--- config.mk ---
export PLATFORM = asap7
export DESIGN_NAME = color_button_ctrl_flat
export DESIGN_NICKNAME = d
export VERILOG_FILES = /design/src/rtl/color_button_if.sv /design/src/rtl/color_button_ctrl.sv /design/src/flat_wrapper.sv
export SDC_FILE = /design/constraint.sdc
export NUM_CORES = 1
export LEC_CHECK = 0
export ABC_AREA = 0
export BUFFER_PORTS_ARGS = -buffer_cell BUFx4_ASAP7_75t_R
export CAP_MARGIN = 20
export CORE_ASPECT_RATIO = 0.9
export CORE_MARGIN = 2.5
export CORE_UTILIZATION = 60
export CORNER = WC
export CTS_CLUSTER_DIAMETER = 25
export DETAILED_ROUTE_END_ITERATION = 6
export MAX_ROUTING_LAYER = M5
export PLACE_DENSITY = 0.79
export SETUP_SLACK_MARGIN = 40.0
export SYNTH_ARGS = -nofsm -noshare
export SYNTH_HDL_FRONTEND = slang
export SYNTH_SLANG_ARGS = --single-unit
--- constraint.sdc ---
# times in ps, capacitances in fF
create_clock -name clk -period 1070 [get_ports clk]
set_input_delay 214 -clock clk [delete_from_list [all_inputs] [get_ports clk]]
set_output_delay 214 -clock clk [all_outputs]
set_load 2 [all_outputs]
--- src/rtl/color_button_if.sv ---
// Button-to-colour bus between the raw button pins, the frame timing
// and the colour-level consumer.
interface color_button_if;
  logic       btn_r;
  logic       btn_g;
  logic       btn_b;
  logic       frame_start;
  logic [3:0] level_r;
  logic [3:0] level_g;
  logic [3:0] level_b;
  logic [2:0] pressed;
  logic [2:0] step;

  modport master (
    output btn_r, btn_g, btn_b, frame_start,
    input  level_r, level_g, level_b, pressed, step
  );

  modport slave (
    input  btn_r, btn_g, btn_b, frame_start,
    output level_r, level_g, level_b, pressed, step
  );
endinterface

--- src/rtl/color_button_ctrl.sv ---
// Debounced RGB push-buttons with auto-repeat driving three 4-bit
// colour levels that only change at frame start.
module color_button_ctrl #(
  parameter int DB_CYCLES    = 250000,
  parameter int REPEAT_DELAY = 12500000,
  parameter int REPEAT_RATE  = 2500000,
  parameter bit WRAP         = 1'b1
) (
  input logic           clk,
  input logic           rst,
  color_button_if.slave bus
);

  localparam int CW = $clog2(DB_CYCLES + 1);
  localparam logic [CW-1:0] DB_LAST = CW'(DB_CYCLES);
  localparam logic [23:0] RD_LAST = 24'(REPEAT_DELAY - 1);
  localparam logic [23:0] RR_LAST = 24'(REPEAT_RATE - 1);

  typedef enum logic [1:0] {
    IDLE,
    HOLD,
    REPEAT
  } state_e;

  logic [2:0]    btn;
  logic [2:0]    s1_q;
  logic [2:0]    s2_q;
  logic [2:0]    pressed_q;
  logic [2:0]    pressed_d;
  logic [CW-1:0] cnt_q     [3];
  logic [CW-1:0] cnt_d     [3];
  logic [3:0]    pending_q [3];
  logic [3:0]    pending_d [3];
  logic [3:0]    level_q   [3];
  logic [3:0]    level_d   [3];
  logic [2:0]    step;

  assign btn = {bus.btn_b, bus.btn_g, bus.btn_r};

  // Counter runs while s2 disagrees with the accepted level; any
  // agreement restarts the stability window.
  always_comb begin
    for (int i = 0; i < 3; i++) begin
      pressed_d[i] = pressed_q[i];
      cnt_d[i]     = '0;
      if (s2_q[i] != pressed_q[i]) begin
        if (cnt_q[i] == DB_LAST) begin
          pressed_d[i] = ~pressed_q[i];
        end else begin
          cnt_d[i] = cnt_q[i] + 1'b1;
        end
      end
      pending_d[i] = pending_q[i];
      if (step[i]) begin
        if (pending_q[i] == 4'hF && !WRAP) begin
          pending_d[i] = 4'hF;
        end else begin
          pending_d[i] = pending_q[i] + 4'd1;
        end
      end
      level_d[i] = bus.frame_start ? pending_q[i] : level_q[i];
    end
  end

  always_ff @(posedge clk or posedge rst) begin
    if (rst) begin
      s1_q      <= '0;
      s2_q      <= '0;
      pressed_q <= '0;
      for (int i = 0; i < 3; i++) begin
        cnt_q[i]     <= '0;
        pending_q[i] <= '0;
        level_q[i]   <= '0;
      end
    end else begin
      s1_q      <= btn;
      s2_q      <= s1_q;
      pressed_q <= pressed_d;
      for (int i = 0; i < 3; i++) begin
        cnt_q[i]     <= cnt_d[i];
        pending_q[i] <= pending_d[i];
        level_q[i]   <= level_d[i];
      end
    end
  end

  for (genvar g = 0; g < 3; g++) begin : g_ch
    state_e      state_q;
    logic [23:0] timer_q;
    logic        step_q;

    // Release is tested first so it wins over a same-cycle expiry.
    always_ff @(posedge clk or posedge rst) begin
      if (rst) begin
        state_q <= IDLE;
        timer_q <= '0;
        step_q  <= 1'b0;
      end else begin
        step_q <= 1'b0;
        unique case (state_q)
          IDLE: begin
            if (pressed_q[g]) begin
              step_q  <= 1'b1;
              state_q <= HOLD;
              timer_q <= '0;
            end
          end
          HOLD: begin
            if (!pressed_q[g]) begin
              state_q <= IDLE;
            end else if (timer_q == RD_LAST) begin
              step_q  <= 1'b1;
              state_q <= REPEAT;
              timer_q <= '0;
            end else begin
              timer_q <= timer_q + 24'd1;
            end
          end
          REPEAT: begin
            if (!pressed_q[g]) begin
              state_q <= IDLE;
            end else if (timer_q == RR_LAST) begin
              step_q  <= 1'b1;
              timer_q <= '0;
            end else begin
              timer_q <= timer_q + 24'd1;
            end
          end
          default: state_q <= IDLE;
        endcase
      end
    end

    assign step[g] = step_q;
  end

  assign bus.level_r = level_q[0];
  assign bus.level_g = level_q[1];
  assign bus.level_b = level_q[2];
  assign bus.pressed = pressed_q;
  assign bus.step    = step;

endmodule

--- src/flat_wrapper.sv ---
// flat-port wrapper written by rule: the top's interface ports become plain ports
module color_button_ctrl_flat 
#(
  parameter int DB_CYCLES    = 250000,
  parameter int REPEAT_DELAY = 12500000,
  parameter int REPEAT_RATE  = 2500000,
  parameter bit WRAP         = 1'b1
)
  (clk, rst, bus_btn_r, bus_btn_g, bus_btn_b, bus_frame_start, bus_level_r, bus_level_g, bus_level_b, bus_pressed, bus_step);
  color_button_if bus_i ();
  input logic clk;
  input logic rst;
  input wire logic [$bits(bus_i.btn_r)-1:0] bus_btn_r;
  input wire logic [$bits(bus_i.btn_g)-1:0] bus_btn_g;
  input wire logic [$bits(bus_i.btn_b)-1:0] bus_btn_b;
  input wire logic [$bits(bus_i.frame_start)-1:0] bus_frame_start;
  output wire logic [$bits(bus_i.level_r)-1:0] bus_level_r;
  output wire logic [$bits(bus_i.level_g)-1:0] bus_level_g;
  output wire logic [$bits(bus_i.level_b)-1:0] bus_level_b;
  output wire logic [$bits(bus_i.pressed)-1:0] bus_pressed;
  output wire logic [$bits(bus_i.step)-1:0] bus_step;
  assign bus_i.btn_r = bus_btn_r;
  assign bus_i.btn_g = bus_btn_g;
  assign bus_i.btn_b = bus_btn_b;
  assign bus_i.frame_start = bus_frame_start;
  assign bus_level_r = bus_i.level_r;
  assign bus_level_g = bus_i.level_g;
  assign bus_level_b = bus_i.level_b;
  assign bus_pressed = bus_i.pressed;
  assign bus_step = bus_i.step;
  color_button_ctrl #(.DB_CYCLES(DB_CYCLES), .REPEAT_DELAY(REPEAT_DELAY), .REPEAT_RATE(REPEAT_RATE), .WRAP(WRAP)) u_core (.clk(clk), .rst(rst), .bus(bus_i));
endmodule
### After elaboration in Yosys (flattened, before gate mapping)

Cells that the tools add are included.

* $mul: 0
* reductions and logical operators: 15
* $lt $le $gt $ge: 0
* add/subtract/negate cells: 9
* shift-type cells: 0
* eq/ne operators: 33
* bitwise gates (word level): 3
* multiplexer cells: 57
* div/mod/pow operators: 0

Operator list (count)
* two-way mux 24 bit: 15
* one-hot mux 24 bit (3 select lines): 3
* two-way mux 18 bit: 6
* adder 24 x 1 -> 24 bit (second input constant): 3
* equality test 24 x 22 -> 1 bit (second input constant): 3
* equality test 24 bit (second input constant): 3
* adder 18 x 1 -> 18 bit (second input constant): 3
* equality test 18 bit (second input constant): 3
* two-way mux 2 bit: 12
* != test 2 x 1 -> 1 bit (second input constant): 9
* one-hot mux 2 bit (3 select lines): 3
* two-way mux 1 bit: 15
* adder 4 x 1 -> 4 bit (second input constant): 3
* AND reduction 4 bit: 3
* != test 3 bit (second input constant): 3
* one-hot mux 1 bit (3 select lines): 3
* AND reduction 3 bit: 3
* nonzero test 3 bit: 3
* equality test 2 x 1 -> 1 bit (second input constant): 3
* equality test 2 bit (second input constant): 3
* zero test 2 bit: 3
* != test 2 bit (second input constant): 3
* AND reduction 2 bit: 3
* != test 1 bit: 3
* inverter 1 bit: 3

* memories kept: 0
* input bits: 6
* flip-flop bits (word level): 168
* ROM bits: 0
* word-level logic and storage cells: 140
* memory bits (writable): 0
* latch bits: 0
* output and inout bits: 18

### Longest topological paths before layout

* depth in word-level cells: 4
* mapped depth: 8
* gate-level depth less buffers: 7

### Worst setup path after synthesis

No wires, ideal clock.

* path type: reg-to-reg
* start: register u_core.g_ch[1].timer_q[4]
* end: register u_core.g_ch[1].timer_q[22]
* required time: 1036.7 ps
* arrival: 522.6 ps
* buffers on the path: 1
* setup time: 33.3 ps
* period minus slack after synthesis: 555.9 ps
* setup slack: 514.1 ps
* stages on the path, launching flop included: 8
* path through: DFFASRHQNx1 -> OR5x1 -> OR5x1 -> BUFx3 -> OR3x1 -> OR4x1 -> XOR2x2 -> AND2x4

* cells in the longest elaborated chain, start to end: 4
* elaborated cells between the ends (all ways): 8
* classes of those cells: add/sub: 1; eq/ne: 2; mux: 5

Ends and longest elaborated chain
* from (decl): line color_button_ctrl.sv:89 `logic [23:0] timer_q;`
* from (signal assigned): line color_button_ctrl.sv:116 `timer_q <= timer_q + 24'd1;`
* from (signal assigned): line color_button_ctrl.sv:126 `timer_q <= timer_q + 24'd1;`
* adder 24 x 1 -> 24 bit, or another cell as far along: line color_button_ctrl.sv:116, color_button_ctrl.sv:126
* two-way mux 24 bit (on tied branches): line color_button_ctrl.sv:122, color_button_ctrl.sv:111
* two-way mux 24 bit (on tied branches): line color_button_ctrl.sv:120, color_button_ctrl.sv:109
* one-hot mux 24 bit (3 select lines) *: line color_button_ctrl.sv:100 `unique case (state_q)`

Mark *: on every way between the ends. The rest lies on a longest branch, timed or not. The select of a mux whose other input is x is not followed.
A chain may end at the register's enable or synchronous reset.

### Final worst setup path

* start: register u_core.pressed_q[1] (netlist: u_core.bus.pressed[1])
* end: output port bus_pressed[1]

RTL lines
* from (decl): line color_button_ctrl.sv:28 `logic [2:0] pressed_q;`
* from (signal assigned): line color_button_ctrl.sv:78 `pressed_q <= pressed_d;`
* to (decl): line flat_wrapper.sv:20 `output wire logic [$bits(bus_i.pressed)-1:0] bus_pressed;`

No word-level cell between the ends.

==> results.cfg <==
[outcome]
status = finished clean

[yosys]
ys_seq_area_share_pct = 51.6
yosys_register_bits = 168
synth-simple-area-share_pct = 30.5
synth_comb_area_leader = simple AND/OR/NAND/NOR gates
synthXorXnorAreaFrac_pct = 7.58
ys.flop_type = DFFASRHQNx1
syn-cell-area_um2 = 123
async_flop_share_pct = 100
synthAdderAreaFrac_pct = 0
synth_compound_area_share_pct = 5.84
synth_cell_type_count = 29
synth_cells = 806
yosys_warnings = 1
avgSynthCellArea_um2 = 0.153

[cts]
post-cts-setup-buffer-count = 0
cts_htree_levels = 4
clk_path_buf_depth = 2
clock-sinks = 168
cts.repair.resized = 0
numCtsBuffers = 17
cts_tree = done
clk_latency_ps = 128
clkTransAtPathRegs_ps = 26
cts_root_buf = BUFx4
ctsHoldBuffers = 0

[setup_path]
worstSetupPathType = reg -> out
r2r_cells = 6
crit_fanout = 8
critical_path.endpoint_type = output port
cp-start-kind = flip-flop
critPathRequiredTime_ps = 856
worstPathArrival_ps = 383

[placement]
hpwlAfterDp_mm = 1.33
gp_congestion = 0.590
io_buffer_count = 23

[run]
cap_violations = 0

[power]
power_leakage_nw = 1420
ir_drop_mv = 0.925
power.density_nw_per_um2 = 1620

[timing]
rsz0062_at_grt = false
fmax_mhz = 1670
fin_worst_skew_ps = 10.1
slew_headroom_pct = 13.4
tns_ps = 0
drv_slew = 0
tightest_slew_ps = 277
period_share_pct = 55.8
final_hold_viol_count = 0
setup_viol = 0
period_minus_slack_ps = 597

[drt]
wl_per_cell_um = 1.74
ant_nets = 0
drc = 0
drt-vias-per-instance = 6.98
routed_wirelength_mm = 1.91
drtIter0Drc = 296
num_vias = 7676
first_pass_iters = 4

[floorplan]
coreArea_um2 = 199
fp.dieArea_um2 = 374
initial_utilization_pct = 61.9
rows = 49
dieWidth_um = 20.1
ios = 24
die_h_um = 18.6

[worst_hold_path]
whs_path_depth = 1
hold_class = reg -> reg

[layout]
drive_gt1_share_pct = 21.8
nets = 994
diodes = 0
final_util_pct = 70.0
area_growth_syn_to_layout_pct = 13.2
nFillCells = 1030
layout_common_cells = DFFASRHQNx1, TIEHIx1, AND3x1

[grt]
grt_pass1_vias = 6976
grt_max_degree = 90
grt_first_pass_wirelength_mm = 3.23
grt-ovfl-total = 0
grt_usage_pct = 8.20
-- layer usage --
layer / part of all wire (%) / track usage, % / up-vias / wire, um
M1: - / - / 2931 / -
M2: 40 / 15.0 / 4346 / 762
M3: 51 / 12.7 / 366 / 970
M4: 7.8 / 1.63 / 33 / 148
M5: 1.4 / 1.33 / 0 / 27
M6: 0 / - / 0 / 0
M7: 0 / - / - / 0
-- registers in the layout (all words and copies together), names as in the netlist --
register	flops
u_core.s1_q	3
u_core.bus.level_g	4
u_core.g_ch.timer_q	72
u_core.bus.level_r	4
u_core.bus.level_b	4
u_core.g_ch.step_q	3
u_core.g_ch.state_q	6
u_core.s2_q	3
u_core.bus.pressed	3
u_core.pending_q	12
u_core.cnt_q	54
-- path summary, 6_finish.rpt --
| check | startpoint | end | slack, ps |
|---|---|---|---|
| worst max-delay path | u_core.bus.pressed[1] | bus_pressed[1] | 473 |
| worst min-delay path | u_core.s1_q[2] | u_core.s2_q[2] | 68 |
| worst max register to register | u_core.g_ch[1].timer_q[4] | u_core.g_ch[1].timer_q[22] | 475 |
| worst min register to register | u_core.s1_q[2] | u_core.s2_q[2] | 68 |
| max in group asynchronous | rst | u_core.g_ch[0].timer_q[17] | 706 |
| min in group asynchronous | rst | u_core.cnt_q[24] | 131 |
-- worst max-delay path, cell delays in order, from the launching register on --
cell         delay [ps]
DFFASRHQNx1         130
INVx1                65
BUFx4                60
-- power breakdown --
part | switching (mW) | internal (mW) | total (mW)
registers | 0.00138 | 0.0846 | 0.0863
logic | 0.00910 | 0.00408 | 0.0142
clock network | 0.0594 | 0.0666 | 0.126
total | 0.0699 | 0.155 | 0.227
-- cell families (layout without fill, tap and decap cells) --
group	Yosys count	in the layout
xor gates and xnor gates	58	58
and+or+nand+nor	407	407
buffers and inverters	106	134
AOI/OAI and AO/OA	66	66
other	1	168
DFF	168	168
-- layout make-up --
type | instances | area (um^2) | share of cell area, %
clock buffer | 20 | 3.98 | 2.85
clock inverter | 12 | 1.66 | 1.19
inverter | 77 | 3.41 | 2.44
timing repair buffer | 25 | 2.54 | 1.82
tie | 168 | 7.35 | 5.26
tap | 98 | 2.86 | 2.05
sequential | 168 | 63.7 | 45.6
multi-input combinational | 531 | 54.1 | 38.8
-- per-stage QoR --
stage                     power [mW]  cell area (um^2)  setup WS [ps]  hold WS (ps)  cells
after detailed placement       0.102               134            490          68.8   1067
after global routing           0.234               140            457          70.6   1099
final                          0.227               140            473          67.7   1099
after global placement         0.102               134            499          67.2   1067
after floorplan               0.0998               131           49.3          67.2    973
after CTS                      0.228               140            469          68.5   1099
-- cell usage after synthesis (17+ instances only) --
master	instances	area share, %
OA21x2	18	1.5
OAI21x1	29	2.7
BUFx2	28	1.7
XOR2x2	38	4.9
OR2x2	32	2.3
OR3x1	60	4.3
AND3x1	90	6.4
DFFASRHQNx1	168	52
AND2x2	48	3.4
NOR2x1	17	1.2
OR4x1	38	3.1
XNOR2x2	17	2.2
NAND2x1	74	5.2
OR5x1	18	1.7
INVx1	77	2.7
(Power assumes the default switching activity.)
